$ cat config.mk
export PLATFORM = asap7
export DESIGN_NAME = dmem_arbiter
export DESIGN_NICKNAME = d
export VERILOG_FILES = /design/src/rtl/dmem_arbiter.sv
export SDC_FILE = /design/constraint.sdc
export NUM_CORES = 1
export LEC_CHECK = 0
export BUFFER_PORTS_ARGS = -buffer_cell BUFx3_ASAP7_75t_R
export CORE_ASPECT_RATIO = 1.2
export CORE_MARGIN = 1
export CORE_UTILIZATION = 55
export CORNER = BC
export CTS_CLUSTER_SIZE = 25
export DETAILED_ROUTE_END_ITERATION = 8
export MAX_ROUTING_LAYER = M5
export PLACE_DENSITY_LB_ADDON = 0.1
export RECOVER_POWER = 100
export SYNTH_ARGS = -nofsm -noshare
export SYNTH_HDL_FRONTEND = slang
export SYNTH_SLANG_ARGS = --single-unit
$ cat constraint.sdc
# times in ps, capacitances in fF
create_clock -name i_clk -period 239 [get_ports i_clk]
set_clock_uncertainty 20 [all_clocks]
set_input_delay 59.75 -clock i_clk [delete_from_list [all_inputs] [get_ports i_clk]]
set_output_delay 59.75 -clock i_clk [all_outputs]
set_load 0.5 [all_outputs]
$ cat src/rtl/dmem_arbiter.sv
// Two-port arbiter for the single-port data memory: round-robin or fixed
// priority grant, serialised accesses, and read-modify-write for sub-word stores.
module dmem_arbiter #(
    parameter bit RR_EN = 1'b1
) (
    input  logic        i_clk,
    input  logic        i_rst,
    input  logic        i_c0_req,
    input  logic        i_c0_we,
    input  logic [13:0] i_c0_addr,
    input  logic [31:0] i_c0_wdata,
    input  logic [3:0]  i_c0_be,
    output logic        o_c0_gnt,
    output logic        o_c0_rvalid,
    output logic [31:0] o_c0_rdata,
    input  logic        i_c1_req,
    input  logic        i_c1_we,
    input  logic [13:0] i_c1_addr,
    input  logic [31:0] i_c1_wdata,
    input  logic [3:0]  i_c1_be,
    output logic        o_c1_gnt,
    output logic        o_c1_rvalid,
    output logic [31:0] o_c1_rdata,
    output logic        o_mem_enb,
    output logic        o_mem_wren,
    output logic [13:0] o_mem_addr,
    output logic [31:0] o_mem_wdata,
    input  logic [31:0] i_mem_rdata,
    output logic        o_busy
);

    typedef enum logic [1:0] {IDLE, ACCESS, WRBACK} state_t;

    state_t      state, state_nxt;
    logic        ptr;
    logic        win;
    logic        port_p0;
    logic        we_p0;
    logic [13:0] addr_p0;
    logic [31:0] wdata_p0;
    logic [3:0]  be_p0;
    logic [31:0] merge_p1;
    logic [31:0] wdata_hold;
    logic [31:0] mem_wdata;
    logic        partial;

    function automatic logic [31:0] merge_bytes(input logic [31:0] wd,
                                                input logic [31:0] rd,
                                                input logic [3:0]  be);
        logic [31:0] m;
        for (int k = 0; k < 4; k++)
            m[8*k +: 8] = be[k] ? wd[8*k +: 8] : rd[8*k +: 8];
        return m;
    endfunction

    assign partial = we_p0 && (be_p0 != 4'hF) && (be_p0 != 4'h0);

    always_comb begin
        state_nxt = state;
        win       = 1'b0;
        o_c0_gnt  = 1'b0;
        o_c1_gnt  = 1'b0;
        case (state)
            IDLE: begin
                if (!i_rst && (i_c0_req || i_c1_req)) begin
                    // Pointer only matters when both ports contend
                    if (i_c0_req && i_c1_req)
                        win = RR_EN ? ptr : 1'b0;
                    else
                        win = i_c1_req;
                    o_c0_gnt  = !win;
                    o_c1_gnt  = win;
                    state_nxt = ACCESS;
                end
            end
            ACCESS:  state_nxt = partial ? WRBACK : IDLE;
            WRBACK:  state_nxt = IDLE;
            default: state_nxt = IDLE;
        endcase
    end

    always_comb begin
        case (state)
            ACCESS:  mem_wdata = wdata_p0;
            WRBACK:  mem_wdata = merge_p1;
            default: mem_wdata = wdata_hold;
        endcase
    end

    assign o_mem_enb   = (state != IDLE);
    assign o_mem_wren  = !i_rst && ((state == ACCESS && we_p0 && be_p0 == 4'hF) ||
                                    (state == WRBACK));
    assign o_mem_addr  = addr_p0;
    assign o_mem_wdata = mem_wdata;
    assign o_busy      = (state != IDLE);

    always_ff @(posedge i_clk) begin
        if (i_rst) begin
            state       <= IDLE;
            ptr         <= 1'b0;
            port_p0     <= 1'b0;
            we_p0       <= 1'b0;
            addr_p0     <= '0;
            wdata_p0    <= '0;
            be_p0       <= '0;
            merge_p1    <= '0;
            wdata_hold  <= '0;
            o_c0_rvalid <= 1'b0;
            o_c1_rvalid <= 1'b0;
            o_c0_rdata  <= '0;
            o_c1_rdata  <= '0;
        end else begin
            state       <= state_nxt;
            o_c0_rvalid <= 1'b0;
            o_c1_rvalid <= 1'b0;
            // Stage p0: capture the granted request
            if (o_c0_gnt || o_c1_gnt) begin
                port_p0  <= o_c1_gnt;
                we_p0    <= o_c1_gnt ? i_c1_we    : i_c0_we;
                addr_p0  <= o_c1_gnt ? i_c1_addr  : i_c0_addr;
                wdata_p0 <= o_c1_gnt ? i_c1_wdata : i_c0_wdata;
                be_p0    <= o_c1_gnt ? i_c1_be    : i_c0_be;
                ptr      <= o_c0_gnt;
            end
            // Stage p1: memory access, load return or byte merge
            if (state == ACCESS) begin
                if (!we_p0) begin
                    if (port_p0) begin
                        o_c1_rdata  <= i_mem_rdata;
                        o_c1_rvalid <= 1'b1;
                    end else begin
                        o_c0_rdata  <= i_mem_rdata;
                        o_c0_rvalid <= 1'b1;
                    end
                end else if (partial) begin
                    merge_p1 <= merge_bytes(wdata_p0, i_mem_rdata, be_p0);
                end
            end
            // Keep the last driven write data visible while idle
            if (state != IDLE)
                wdata_hold <= mem_wdata;
        end
    end

endmodule

$ cat asap7_excerpts/config.mk
# From asap7/config.mk (excerpt)
# A value set with ?= is a default, which the design's own settings replace.
export DONT_USE_CELLS          = *x1p*_ASAP7* *xp*_ASAP7*
export DONT_USE_CELLS          += SDF* ICG*
export IO_PLACER_H             ?= M4
export IO_PLACER_V             ?= M5
export MIN_ROUTING_LAYER       ?= M2
export MIN_CLK_ROUTING_LAYER   ?= M4
export MAX_ROUTING_LAYER       ?= M7
$ cat asap7_excerpts/tech.lef
# From asap7/lef/asap7_tech_1x_201209.lef (excerpt)
LAYER M2
  TYPE ROUTING ;
  DIRECTION HORIZONTAL ;
  WIDTH 0.018 ;
  PITCH 0.045 0.036 ;
END M2
LAYER M3
  TYPE ROUTING ;
  DIRECTION VERTICAL ;
  PITCH 0.036 ;
  WIDTH 0.018 ;
END M3
LAYER M4
  TYPE ROUTING ;
  DIRECTION HORIZONTAL ;
  PITCH 0.048 ;
  WIDTH 0.024 ;
END M4
LAYER M5
  TYPE ROUTING ;
  DIRECTION VERTICAL ;
  PITCH 0.048 ;
  WIDTH 0.024 ;
END M5
LAYER M6
  TYPE ROUTING ;
  DIRECTION HORIZONTAL ;
  PITCH 0.064 ;
  WIDTH 0.032 ;
END M6
LAYER M7
  TYPE ROUTING ;
  DIRECTION VERTICAL ;
  PITCH 0.064 ;
  WIDTH 0.032 ;
  TYPE ROUTING ;
  DIRECTION VERTICAL ;
END M7
# From asap7/lef/asap7sc7p5t_28_R_1x_220121a.lef (excerpt)
SITE asap7sc7p5t
  CLASS CORE ;
  SIZE 0.054 BY 0.270 ;
END asap7sc7p5t
$ cat asap7_excerpts/setRC.tcl
# From asap7/setRC.tcl (excerpt)
# Resistance in kohm and capacitance in fF, per um of wire. Final timing uses extracted values instead.
set_layer_rc -layer M2 -resistance 4.62311E-02 -capacitance 1.84542E-01
set_layer_rc -layer M3 -resistance 3.63251E-02 -capacitance 1.53955E-01
set_layer_rc -layer M4 -resistance 2.03083E-02 -capacitance 1.89434E-01
set_layer_rc -layer M5 -resistance 1.93005E-02 -capacitance 1.71593E-01
set_layer_rc -layer M6 -resistance 1.18619E-02 -capacitance 1.76146E-01
set_layer_rc -layer M7 -resistance 1.25311E-02 -capacitance 1.47030E-01
set_wire_rc -signal -resistance 3.23151E-02 -capacitance 1.73323E-01
set_wire_rc -clock -resistance 5.13971E-02 -capacitance 1.44549E-01
$ cat asap7_excerpts/cells.lib
/* Excerpt of the cell library that the flow read, with its values unchanged. It holds, for a
   selection of cell families, the type with the most instances after synthesis of run 1. It also
   covers part of the worst setup path after synthesis of run 1. Some of that path's arcs have their
   delay table, in full. All files have the units and conditions of the first. Other cells,
   attributes and tables are omitted. */
/* asap7/lib/NLDM/asap7sc7p5t_AO_RVT_FF_nldm_211120.lib.gz */
library (asap7sc7p5t_AO_RVT_FF_nldm_211120) {
  delay_model : table_lookup;
  capacitive_load_unit (1,ff);
  leakage_power_unit : "1pW";
  time_unit : "1ps";
  voltage_unit : "1V";
  nom_temperature : 0;
  nom_voltage : 0.77;
  operating_conditions (PVT_0P77V_0C) {
    process : 1;
    temperature : 0;
    voltage : 0.77;
  }
  cell (AO21x1_ASAP7_75t_R) {
    area : 0.08748;
    leakage_power () {
      value : 82.0151;
    }
    pin (Y) {
      direction : output;
      function : "(A1 * A2) + (B)";
    }
    pin (A1) {
      direction : input;
      capacitance : 0.620008;
    }
    pin (A2) {
      direction : input;
      capacitance : 0.634173;
    }
    pin (B) {
      direction : input;
      capacitance : 0.634463;
    }
  }
}
/* asap7/lib/NLDM/asap7sc7p5t_INVBUF_RVT_FF_nldm_220122.lib.gz */
library (asap7sc7p5t_INVBUF_RVT_FF_nldm_211120) {
  lu_table_template (delay_template_7x7_x1) {
    variable_1 : input_net_transition;
    variable_2 : total_output_net_capacitance;
  }
  cell (INVx1_ASAP7_75t_R) {
    area : 0.04374;
    leakage_power () {
      value : 32.6162;
    }
    pin (Y) {
      direction : output;
      function : "!A";
      timing () {
        related_pin : "A";
        timing_sense : negative_unate;
        timing_type : combinational;
        cell_rise (delay_template_7x7_x1) {
          index_1 ("5, 10, 20, 40, 80, 160, 320");
          index_2 ("0.72, 1.44, 2.88, 5.76, 11.52, 23.04, 46.08");
          values ( \
            "5.14806, 7.10554, 10.9386, 18.4988, 33.611, 63.8098, 124.057", \
            "6.61307, 8.77241, 12.5882, 20.1878, 35.2695, 65.3812, 125.717", \
            "8.68634, 11.5546, 16.0743, 23.6779, 38.7117, 68.7532, 129.057", \
            "11.5826, 15.3862, 21.4407, 30.6086, 45.8807, 76.0423, 136.01", \
            "15.5679, 20.7902, 28.861, 41.2033, 59.6935, 89.9615, 149.886", \
            "21.3729, 28.3053, 39.0587, 55.8996, 80.5968, 117.616, 178.899", \
            "30.1036, 39.2435, 53.6985, 75.924, 109.691, 159.007, 233.942" \
          );
        }
      }
    }
    pin (A) {
      direction : input;
      capacitance : 0.683716;
    }
  }
}
/* asap7/lib/NLDM/asap7sc7p5t_OA_RVT_FF_nldm_211120.lib.gz */
library (asap7sc7p5t_OA_RVT_FF_nldm_211120) {
  cell (OA211x2_ASAP7_75t_R) {
    area : 0.11664;
    leakage_power () {
      value : 109.87;
    }
    pin (Y) {
      direction : output;
      function : "(A1 * B * C) + (A2 * B * C)";
    }
    pin (A1) {
      direction : input;
      capacitance : 0.541166;
    }
    pin (A2) {
      direction : input;
      capacitance : 0.570419;
    }
    pin (B) {
      direction : input;
      capacitance : 0.437017;
    }
    pin (C) {
      direction : input;
      capacitance : 0.447261;
    }
  }
}
/* asap7/lib/NLDM/asap7sc7p5t_SIMPLE_RVT_FF_nldm_211120.lib.gz */
library (asap7sc7p5t_SIMPLE_RVT_FF_nldm_250407) {
  cell (NAND2x1_ASAP7_75t_R) {
    area : 0.08748;
    cell_leakage_power : 73.0228;
    leakage_power () {
      value : 73.0228;
    }
    pin (Y) {
      direction : output;
      function : "(!A) + (!B)";
    }
    pin (A) {
      direction : input;
      capacitance : 1.07898;
    }
    pin (B) {
      direction : input;
      capacitance : 1.08055;
    }
  }
}
/* asap7/lib/NLDM/asap7sc7p5t_SEQ_RVT_FF_nldm_220123.lib */
library (asap7sc7p5t_SEQ_RVT_FF_nldm_220123) {
  lu_table_template (delay_template_7x7) {
    variable_1 : input_net_transition;
    variable_2 : total_output_net_capacitance;
  }
  cell (DFFHQNx1_ASAP7_75t_R) {
    area : 0.2916;
    leakage_power () {
      value : 150.698;
    }
    pin (QN) {
      direction : output;
      function : "IQN";
      timing () {
        related_pin : "CLK";
        timing_sense : non_unate;
        timing_type : rising_edge;
        cell_rise (delay_template_7x7) {
          index_1 ("5, 10, 20, 40, 80, 160, 320");
          index_2 ("0.72, 1.44, 2.88, 5.76, 11.52, 23.04, 46.08");
          values ( \
            "33.7549, 37.0862, 42.5329, 51.6495, 67.6078, 98.0141, 158.312", \
            "35.3278, 38.6193, 44.0722, 53.2093, 69.1807, 99.5755, 159.863", \
            "37.8917, 41.225, 46.6707, 55.7888, 71.7458, 102.15, 162.447", \
            "41.5975, 44.9369, 50.3807, 59.4977, 75.4545, 105.863, 166.15", \
            "46.4214, 49.7606, 55.2055, 64.3239, 80.2705, 110.691, 170.977", \
            "52.6827, 56.0193, 61.4665, 70.5944, 86.5556, 116.977, 177.287", \
            "60.1412, 63.481, 68.9239, 78.0464, 94.0076, 124.42, 184.711" \
          );
        }
      }
    }
    pin (CLK) {
      direction : input;
      capacitance : 0.52201;
    }
    pin (D) {
      direction : input;
      capacitance : 0.62135;
    }
    ff (IQN,IQNN) {
      clocked_on : "CLK";
      next_state : "!D";
    }
  }
}
Use of the excerpt's cells after synthesis of run 1.
Instances and area: DFFHQNx1 (count 185, area 53.946 um^2); INVx1 (count 143, area 6.255 um^2); NAND2x1 (count 128, area 11.197 um^2); OA211x2 (count 98, area 11.431 um^2); AO21x1 (count 63, area 5.511 um^2); types not in the excerpt (24) (count 410, area 42.734 um^2); all cells (count 1027, area 131.074 um^2).

Slew, load and delay along the worst setup path after synthesis of run 1. No wires, ideal clock.

Path kind: register to output. Launch clock arrival: 0.0 ps.

Arcs: DFFHQNx1 (timing arc CLK -> QN, transitions rise -> rise, slew at the input 0.0 ps, fanout 2, load capacitance 3.43 fF, cell delay 42.7 ps, arrival at the output 42.7 ps); BUFx6f (timing arc A -> Y, transitions rise -> rise, slew at the input 29.0 ps, fanout 10, load capacitance 7.32 fF, cell delay 19.4 ps, arrival at the output 62.1 ps); INVx2 (timing arc A -> Y, transitions rise -> fall, slew at the input 11.3 ps, fanout 9, load capacitance 4.89 fF, cell delay 10.5 ps, arrival at the output 72.6 ps); BUFx2 (timing arc A -> Y, transitions fall -> fall, slew at the input 14.2 ps, fanout 10, load capacitance 5.31 fF, cell delay 21.7 ps, arrival at the output 94.3 ps); OR3x1 (timing arc B -> Y, transitions fall -> fall, slew at the input 16.3 ps, fanout 1, load capacitance 0.44 fF, cell delay 20.7 ps, arrival at the output 115.0 ps); OA211x2 (timing arc C -> Y, transitions fall -> fall, slew at the input 7.4 ps, fanout 2, load capacitance 1.79 fF, cell delay 28.6 ps, arrival at the output 143.6 ps); INVx1 (timing arc A -> Y, transitions fall -> rise, slew at the input 12.1 ps, fanout 1, load capacitance 0.50 fF, cell delay 6.4 ps, arrival at the output 149.9 ps).

Data arrival time: 149.9 ps. Data required time: 159.2 ps. Path slack: 9.3 ps.

==> impl_metrics.yaml, run 1 <==
layout:
  multi_input_area_um2: 62.1
  final_cell_mix: "197 x BUFx2, 196 x BUFx3, 184 x DFFHQNx1, 143 x INVx1, 125 x NAND2x1"
  nets: 1515
  layout-drive-gt1-share_pct: 52.4
  seqCellArea_um2: 54.0
  diodes: 0
  fill_cells: 1223
  final_common_cell: "BUFx2"
  finish.instance_area_um2: 169
  syn2layout_area_growth_pct: 28.9
sta:
  fin_ws_ps: -62.6
  timing.final.crit_share_pct: 126
  holdWs_ps: 3.11
  finalHoldViolCount: 0
  relSlewSlack_pct: 54.2
  period_needed_ps: 302
  setup_violations: 111
  fmax_mhz: 3320
  drv_slew: 0
  tightest_slew_ps: 147
  rsz0062_at_grt: "true"
routing:
  vias_per_cell: 6.91
  firstDrtPassIters: 4
  ant_nets: 0
  drt_iter0_drc: 250
  avgRoutedWirePerCell_um: 2.14
  routed_wirelength_um: 3250
  vias: 10500
  drc: 0
logic_synthesis:
  synth_area_per_cell_um2: 0.128
  ys_seq_area_share_pct: 41.2
  ys_ff_latch: 185
  synth_cell_types: 29
  synth_fp_nets: 1165
  synthCells: 1027
  synthFlopType: "DFFHQNx1"
  yosysWarnings: 1
  synth-async-reset-ratio_pct: 0
  synth_top_cell_area_share_pct: 41.2
  yosys.area.top_type: "DFFHQNx1"
  synth.cell_area_um2: 131
  synth.area.top_cells: "DFFHQNx1 41%, OA211x2 8.7%, NAND2x1 8.5%"
setup_path:
  worst-path-buf-inv: 3
  required_ps: 159
  worstPathCellList: "BUFx6f -> BUFx6f -> NAND2x1 -> OA211x2 -> AO21x1 -> BUFx3"
  cp-end-kind: "primary output"
  critPathMaxStageDelay_ps: 55
  worstPathMaxFanout: 11
  cp.arrival_ps: 222
  path_common_cell: "BUFx6f"
  cp-start-kind: "register"
  path_class: "reg -> out"
  crit_family: "flip-flops"
  crit_slowest_cell: "DFFHQNx3"
clock_tree:
  clockRootBuffer: "BUFx4"
  cts_tree: "done"
  cts_max_level: 4
  insertion_delay_ps: 64
  cts_made_buffers: 17
  clk_pin_slew_ps: 14
  clk_path_buf_depth: 2
  cts.sinks: 185
placed_design:
  gp_congestion: 0.604
  place_hpwl_um: 2270
  portBuffers: 254
  placed_cell_area_um2: 154
worst_hold_path:
  hp-class: "in -> reg"
grt:
  grt_pass1_vias: 9947
  overflow: 0
  grtUsageTotal_pct: 16.6
  grt_pass1_wl_um: 5020
  grt_max_degree: 88
power:
  power_leakage_nw: 116
  ir_drop_mv: 7.60
  power_density_nw_per_um2: 17700
floorplan:
  die-area_um2: 304
  ioPinCount: 255
  row_count: 62
  die_h_um: 18.9
  core_area_um2: 235
  start_util_pct: 55.8
  die_w_um: 16.1
run_status:
  violations: "negative setup slack"
  status: "complete, but fails checks"
flow_run:
  drv_cap: 0
[metal layers]
metal	vias to the layer above	track usage [%]	wire length, µm
M7	-	-	0
M6	0	-	0
M5	0	4.24	139
M4	135	3.81	278
M3	666	27.0	1660
M2	5498	26.9	1170
M1	4167	-	-
[state kept, by name (all words and copies together), names as in the netlist, 2 cells and up]
register,cells
wdata_p0,32
o_c0_rdata,32
state,2
o_c1_rdata,32
wdata_hold,32
be_p0,4
merge_p1,32
o_mem_addr,14
[synthesized netlist by cell type, types with 13 or more instances]
cell and instances:
AO32x1 17, DFFHQNx1 185, OR2x2 31, OA211x2 98, NAND2x1 128, OAI21x1 31, OA21x2 48, AO21x1 63
BUFx6f 13, AO222x2 34, INVx1 143, BUFx3 14, BUFx2 57, AND2x2 49, OR4x1 33, NOR2x1 54
[cell type report]
cell class | instances | share of cell area (%)
repair buffers | 424 | 21.9
clock buffers | 23 | 2.76
flip-flops and latches | 185 | 31.9
inverters | 145 | 3.77
clock inverters | 9 | 0.656
multi-input cells | 604 | 36.8
well taps | 124 | 2.14
[power by group]
part           switching, mW  internal [mW]
clock                  0.470          0.569
sequential            0.0553           1.28
combinational          0.266          0.347
[kinds of logic after synthesis]
family	count (synthesis)	synth area share (%)
simple gates	309	21.3
compound gates	294	25.9
buf+inv	238	11.5
flops	185	41.2
xor+xnor	1	0.122
[what timing repair did]
action | 4_1_cts | 5_1_grt
endpoints found under the setup margin | 37 | 101
setup buffers | 3 | 2
pin swaps | 0 | 1
resized for setup | 16 | 7
endpoints found under the hold margin | 102 | 7
cloned | 4 | 0
hold buffers | 104 | 7
[tightest hold or removal path, delay by kind of cell]
family	cells	cell delay, ps
AO/OA/AOI/OAI	2	29
buffers and inverters	1	9
[final timing paths]
| kind | start | slack [ps] | endpoint | cells past startpoint |
|---|---|---|---|---|
| min | i_c1_wdata[24] | 3 | wdata_p0[24]$_SDFFE_PP0P_ | 3 |
| min reg2reg | port_p0$_SDFFE_PP0P_ | 24 | port_p0$_SDFFE_PP0P_ | 1 |
| max | state[0]$_SDFFE_PP0P_ | -63 | o_mem_wdata[25] | 6 |
| max reg2reg | state[0]$_SDFFE_PP0P_ | -15 | o_c1_rdata[17]$_SDFFE_PP0P_ | 7 |
[per-stage QoR]
| stage | worst slack (ps) | util, % | power, mW | cells | TNS (ps) |
|---|---|---|---|---|---|
| 4_1_cts | -64.3 | 72.0 | 3.00 | 1505 | -2205 |
| 2_1_floorplan | 9.33 | - | 1.74 | 1027 | 0 |
| 6_report | -62.6 | 71.9 | 2.99 | 1514 | -2559 |
| 3_5_place_dp | 3.44 | 65.6 | 1.93 | 1362 | 0 |
| 5_1_grt | -69.7 | 71.9 | 3.05 | 1514 | -3033 |
| 3_3_place_gp | 5.87 | 65.6 | 1.93 | 1362 | 0 |
Note: power is estimated with default switching activity, not from simulation.
==> run 2, diff against run 1 <==
--- a/config.mk
+++ b/config.mk
@@ -5,6 +5,7 @@
 export SDC_FILE = /design/constraint.sdc
 export NUM_CORES = 1
 export LEC_CHECK = 0
+export ABC_AREA = 1
 export BUFFER_PORTS_ARGS = -buffer_cell BUFx3_ASAP7_75t_R
 export CORE_ASPECT_RATIO = 1.2
 export CORE_MARGIN = 1
==> run 2 against run 1 <==
Highest routed layer unchanged. Utilization increased by 3.4 points. Combinational power increased by 16%. Non-clock buffer count increased by 96. Register-to-register slack improved by 15 ps. Global-route usage increased by 0.59 points. Synthesized cell count increased by 4.8%. Sequential power about the same. Maximum frequency increased by 2.3%. The run still ends with negative setup slack unresolved. Largest cell class unchanged. Power increased by 3.7%.
==> impl_metrics.yaml, run 2 <==
logic_synthesis:
  synth.cell_area_um2: 139
  synth_cell_types: 23
  synth-async-reset-ratio_pct: 0
  synth.area.top_cells: "DFFHQNx1 39%, AOI21x1 20%, OAI21x1 11%"
  synth_top_cell_area_share_pct: 38.7
  yosysWarnings: 1
  ys_ff_latch: 185
  synthTopCellsByCount: "236 x AOI21x1, 185 x DFFHQNx1, 184 x INVx1"
  yosys.area.top_type: "DFFHQNx1"
  synthFlopType: "DFFHQNx1"
  ys_seq_area_share_pct: 38.7
  synthCells: 1076
  synth_fp_nets: 1214
  synth_area_per_cell_um2: 0.130
  yosysMostFrequentCell: "AOI21x1"
layout:
  seqCellArea_um2: 53.9
  final_cells: 1672
  finish.instance_area_um2: 188
  syn2layout_area_growth_pct: 35.1
  final_cell_mix: "281 x BUFx3, 236 x AOI21x1, 209 x BUFx2, 185 x DFFHQNx1, 184 x INVx1"
  final_common_cell: "BUFx3"
  finalCoreUtilization_pct: 75.3
  fill_cells: 1208
  diodes: 0
  nets: 1669
  layout-drive-gt1-share_pct: 39.9
  multi_input_area_um2: 70.3
routing:
  avgRoutedWirePerCell_um: 2.13
  ant_nets: 0
  vias: 11300
  drc: 0
  vias_per_cell: 6.75
  drt_iter0_drc: 149
  firstDrtPassIters: 4
  routed_wirelength_um: 3570
clock_tree:
  cts_tree: "done"
  clk_pin_slew_ps: 18
  cts_max_level: 4
  insertion_delay_ps: 65
  cts_made_buffers: 17
  cts.sinks: 185
  clk_path_buf_depth: 2
  clockRootBuffer: "BUFx4"
sta:
  fin_ws_ps: -55.9
  holdWs_ps: 1.51
  fmax_mhz: 3390
  relSlewSlack_pct: 48.2
  timing.final.crit_share_pct: 123
  rsz0062_at_grt: "true"
  setup_violations: 41
  drv_slew: 0
  finalHoldViolCount: 0
  tightest_slew_ps: 166
  period_needed_ps: 295
grt:
  overflow: 0
  grt_pass1_vias: 10600
  use_m4_pct: 3.67
  grtUsageTotal_pct: 17.2
  grt_pass1_wl_um: 5470
  grt_max_degree: 86
  grtUsagem2_pct: 27.2
  grt_util_m3_pct: 29.8
  grt-busiest-layer: "M3"
floorplan:
  die_w_um: 16.5
  die_h_um: 19.4
  row_count: 64
  ioPinCount: 255
  die-area_um2: 321
  start_util_pct: 55.7
  core_area_um2: 250
setup_path:
  cp.arrival_ps: 215
  r2r_cells: 11
  worst-path-buf-inv: 3
  crit_family: "buffers and inverters"
  crit_cells: 6
  path_common_cell: "BUFx3"
  path_class: "reg -> out"
  required_ps: 159
  cp-start-kind: "register"
  cp-end-kind: "primary output"
  critPathMaxStageDelay_ps: 43
  worstPathCellList: "BUFx3 -> NOR2x2 -> BUFx12f -> AOI22x1 -> OAI21x1 -> BUFx3"
  worstPathMaxFanout: 25
  crit_slowest_cell: "DFFHQNx1"
power:
  ir_drop_mv: 9.47
  power_leakage_nw: 122
  power_density_nw_per_um2: 16400
placed_design:
  portBuffers: 254
  placed_cell_area_um2: 164
  dpl_worst_slack_ps: 6.92
  placed_cells: 1419
  place_hpwl_um: 2440
  gp_congestion: 0.619
worst_hold_path:
  hold_depth: 4
  hp-class: "in -> reg"
flow_run:
  drv_cap: 0
run_status:
  status: "complete, but fails checks"
  violations: "negative setup slack"
run 2: layout make-up:
class	instances	share of cell area (%)
clock buffer	24	2.64
inverter	188	4.45
timing repair buffer	520	24.5
sequential	185	28.7
clock inverter	8	0.449
multi-input combinational	619	37.3
tap	128	1.98
run 2: path summary, 6_finish.rpt:
kind / start / endpoint / slack, ps
setup / recovery: state[1]$_SDFFE_PP0P_ / o_mem_wdata[26] / -56
hold / removal: i_c1_wdata[2] / wdata_p0[2]$_SDFFE_PP0P_ / 2
setup reg to reg: state[1]$_SDFFE_PP0P_ / wdata_p0[0]$_SDFFE_PP0P_ / -0.6
hold reg to reg: port_p0$_SDFFE_PP0P_ / port_p0$_SDFFE_PP0P_ / 25
run 2: worst register-to-register path: cells and delay by family, from the launching register on:
| family | cells | stage delay, ps |
|---|---|---|
| buf+inv | 7 | 115 |
| flops | 1 | 42 |
| compound gates | 3 | 36 |
| simple gates | 1 | 12 |
run 2: power by group:
part / internal, mW / leakage, nW / switching [mW]
Sequential: 1.26 / 30.3 / 0.0351
Clock: 0.609 / 5.44 / 0.480
Combinational: 0.332 / 86.3 / 0.378
run 2: repair_timing:
item	4_1_cts	5_1_grt
cloned	1	4
hold buffers	207	1
resized for setup	9	14
setup endpoints to repair	37	103
hold endpoints to repair	118	1
pin swaps	0	7
setup buffers	4	4
run 2: cells by family (layout without fill, tap and decap cells):
logic type	after synthesis	after routing	share of synthesized area [%]
buffers and inverters	272	740	11.0
AO/OA/AOI/OAI	448	448	37.4
AND/OR/NAND/NOR	171	171	12.9
flip-flops	185	185	38.7
run 2: through the flow:
stage / power [mW] / setup TNS, ps
global route: 3.16 / -2331
finish: 3.10 / -1873
global placement: 1.93 / 0
detailed placement: 1.94 / 0
CTS: 3.08 / -2033
floorplan: 1.72 / 0
run 2: routing by layer:
layer  routed length [µm]  share of wire, %  vias up
M2                   1200                34     6026
M5                    113               3.2        0
M1                      -                 -     4395
M3                   1910                54      699
M7                      0                 0        -
M6                      0                 0        0
M4                    338               9.5      161
==> run 3, diff against run 2 <==
--- a/config.mk
+++ b/config.mk
@@ -16,6 +16,7 @@
 export MAX_ROUTING_LAYER = M5
 export PLACE_DENSITY_LB_ADDON = 0.1
 export RECOVER_POWER = 100
+export SETUP_SLACK_MARGIN = 2.0
 export SYNTH_ARGS = -nofsm -noshare
 export SYNTH_HDL_FRONTEND = slang
 export SYNTH_SLANG_ARGS = --single-unit
==> run 3 against run 2 <==
The run still ends with negative setup slack unresolved. Routed wire length about the same. Critical endpoint unchanged. Final cell count unchanged. Global-route usage unchanged.
==> impl_metrics.yaml, run 3 (synthesis results as in run 2) <==
setup_path:
  worstPathMaxFanout: 25
  cp-start-kind: "register"
  cp-end-kind: "primary output"
  path_class: "reg -> out"
  required_ps: 159
  r2r_cells: 10
  cp.arrival_ps: 216
placed_design:
  place_hpwl_um: 2440
  portBuffers: 254
  gp_congestion: 0.619
  dpl_worst_slack_ps: 6.92
routing:
  avgRoutedWirePerCell_um: 2.13
  m2Wirelength_um: 1200
  firstDrtPassIters: 4
  ant_nets: 0
  dr_wl_m3_um: 1910
  drc: 0
  vias_per_cell: 6.76
  vias: 11300
  routed_wirelength_um: 3570
  wl_m4_um: 349
  drt_iter0_drc: 162
floorplan:
  ioPinCount: 255
  die-area_um2: 321
  start_util_pct: 55.7
  die_h_um: 19.4
  row_count: 64
  die_w_um: 16.5
  core_area_um2: 250
grt:
  grt_max_degree: 86
  overflow: 0
  grt_pass1_wl_um: 5470
  grt_pass1_vias: 10600
  grtUsageTotal_pct: 17.2
sta:
  rsz0062_at_grt: "true"
  fin_ws_ps: -56.9
  period_needed_ps: 296
  timing.final.crit_share_pct: 124
  finalHoldViolCount: 0
  fmax_mhz: 3380
  relSlewSlack_pct: 48.4
  tightest_slew_ps: 165
  drv_slew: 0
  holdWs_ps: 1.45
  setup_violations: 38
run_status:
  violations: "negative setup slack"
  status: "complete, but fails checks"
clock_tree:
  clk_path_buf_depth: 2
  cts.sinks: 185
  clockRootBuffer: "BUFx4"
  cts_made_buffers: 17
  clk_pin_slew_ps: 18
  cts_tree: "done"
  cts_max_level: 4
  insertion_delay_ps: 65
layout:
  final_common_cell: "BUFx3"
  diodes: 0
  nets: 1669
  syn2layout_area_growth_pct: 35.1
  layout-drive-gt1-share_pct: 39.9
  final_cell_mix: "281 x BUFx3, 236 x AOI21x1, 209 x BUFx2, 185 x DFFHQNx1, 184 x INVx1"
flow_run:
  drv_cap: 0
worst_hold_path:
  hp-class: "in -> reg"
  hold_depth: 4
power:
  p_total_mw: 3.10
  ir_drop_mv: 9.46
  power_leakage_nw: 122
  power_density_nw_per_um2: 16400
run 3: worst paths after layout:
| path | from | end | slack, ps |
|---|---|---|---|
| worst max register to register | state[1]$_SDFFE_PP0P_ | wdata_p0[31]$_SDFFE_PP0P_ | -1 |
| worst max-delay path | state[1]$_SDFFE_PP0P_ | o_mem_wdata[26] | -57 |
| worst min-delay path | i_c1_wdata[2] | wdata_p0[2]$_SDFFE_PP0P_ | 1 |
| worst min register to register | port_p0$_SDFFE_PP0P_ | port_p0$_SDFFE_PP0P_ | 25 |
run 3: per-stage QoR:
stage	area, µm²	std cells	util, %	setup TNS (ps)
2_1_floorplan	139	1076	-	0
3_3_place_gp	164	1419	65.7	0
3_5_place_dp	164	1419	65.7	0
4_1_cts	186	1663	74.3	-1966
5_1_grt	188	1672	75.3	-2331
6_report	188	1672	75.3	-1884
run 3: layout make-up:
class / count / area [µm²]
clock buffer: 24 / 4.97
clock inverter: 8 / 0.846
fill: 1208 / 61.8
inverter: 188 / 8.37
multi-input combinational: 619 / 70.3
sequential: 185 / 53.9
tap: 128 / 3.73
timing repair buffer: 520 / 46.1
run 3: where the power goes:
group / switching [mW] / total (mW) / internal, mW
Clock: 0.480 / 1.09 / 0.609
Combinational: 0.378 / 0.710 / 0.332
Sequential: 0.0351 / 1.30 / 1.26
Total: 0.894 / 3.10 / 2.20
run 3: critical path, cell delays in order (launching register included):
cell and delay, ps:
DFFHQNx1 43, BUFx3 18, NOR2x2 12, BUFx12f 19
AOI22x1 21, OAI21x1 12, BUFx3 14
run 3: routing by layer:
metal / part of all wire [%] / GRT usage [%] / up-vias
M1: - / - / 4395
M2: 34 / 27.2 / 6032
M3: 53 / 29.8 / 710
M4: 9.8 / 3.67 / 158
M5: 3.1 / 3.00 / 0
M6: 0 / - / 0
M7: 0 / - / -
run 3: timing repair:
item,CTS,global route
hold buffers,207,1
endpoints found under the setup margin,37,109
hold endpoints to repair,118,1
setup buffers,4,4
cloned,1,4
gates resized for setup,10,13
pin swaps,0,7
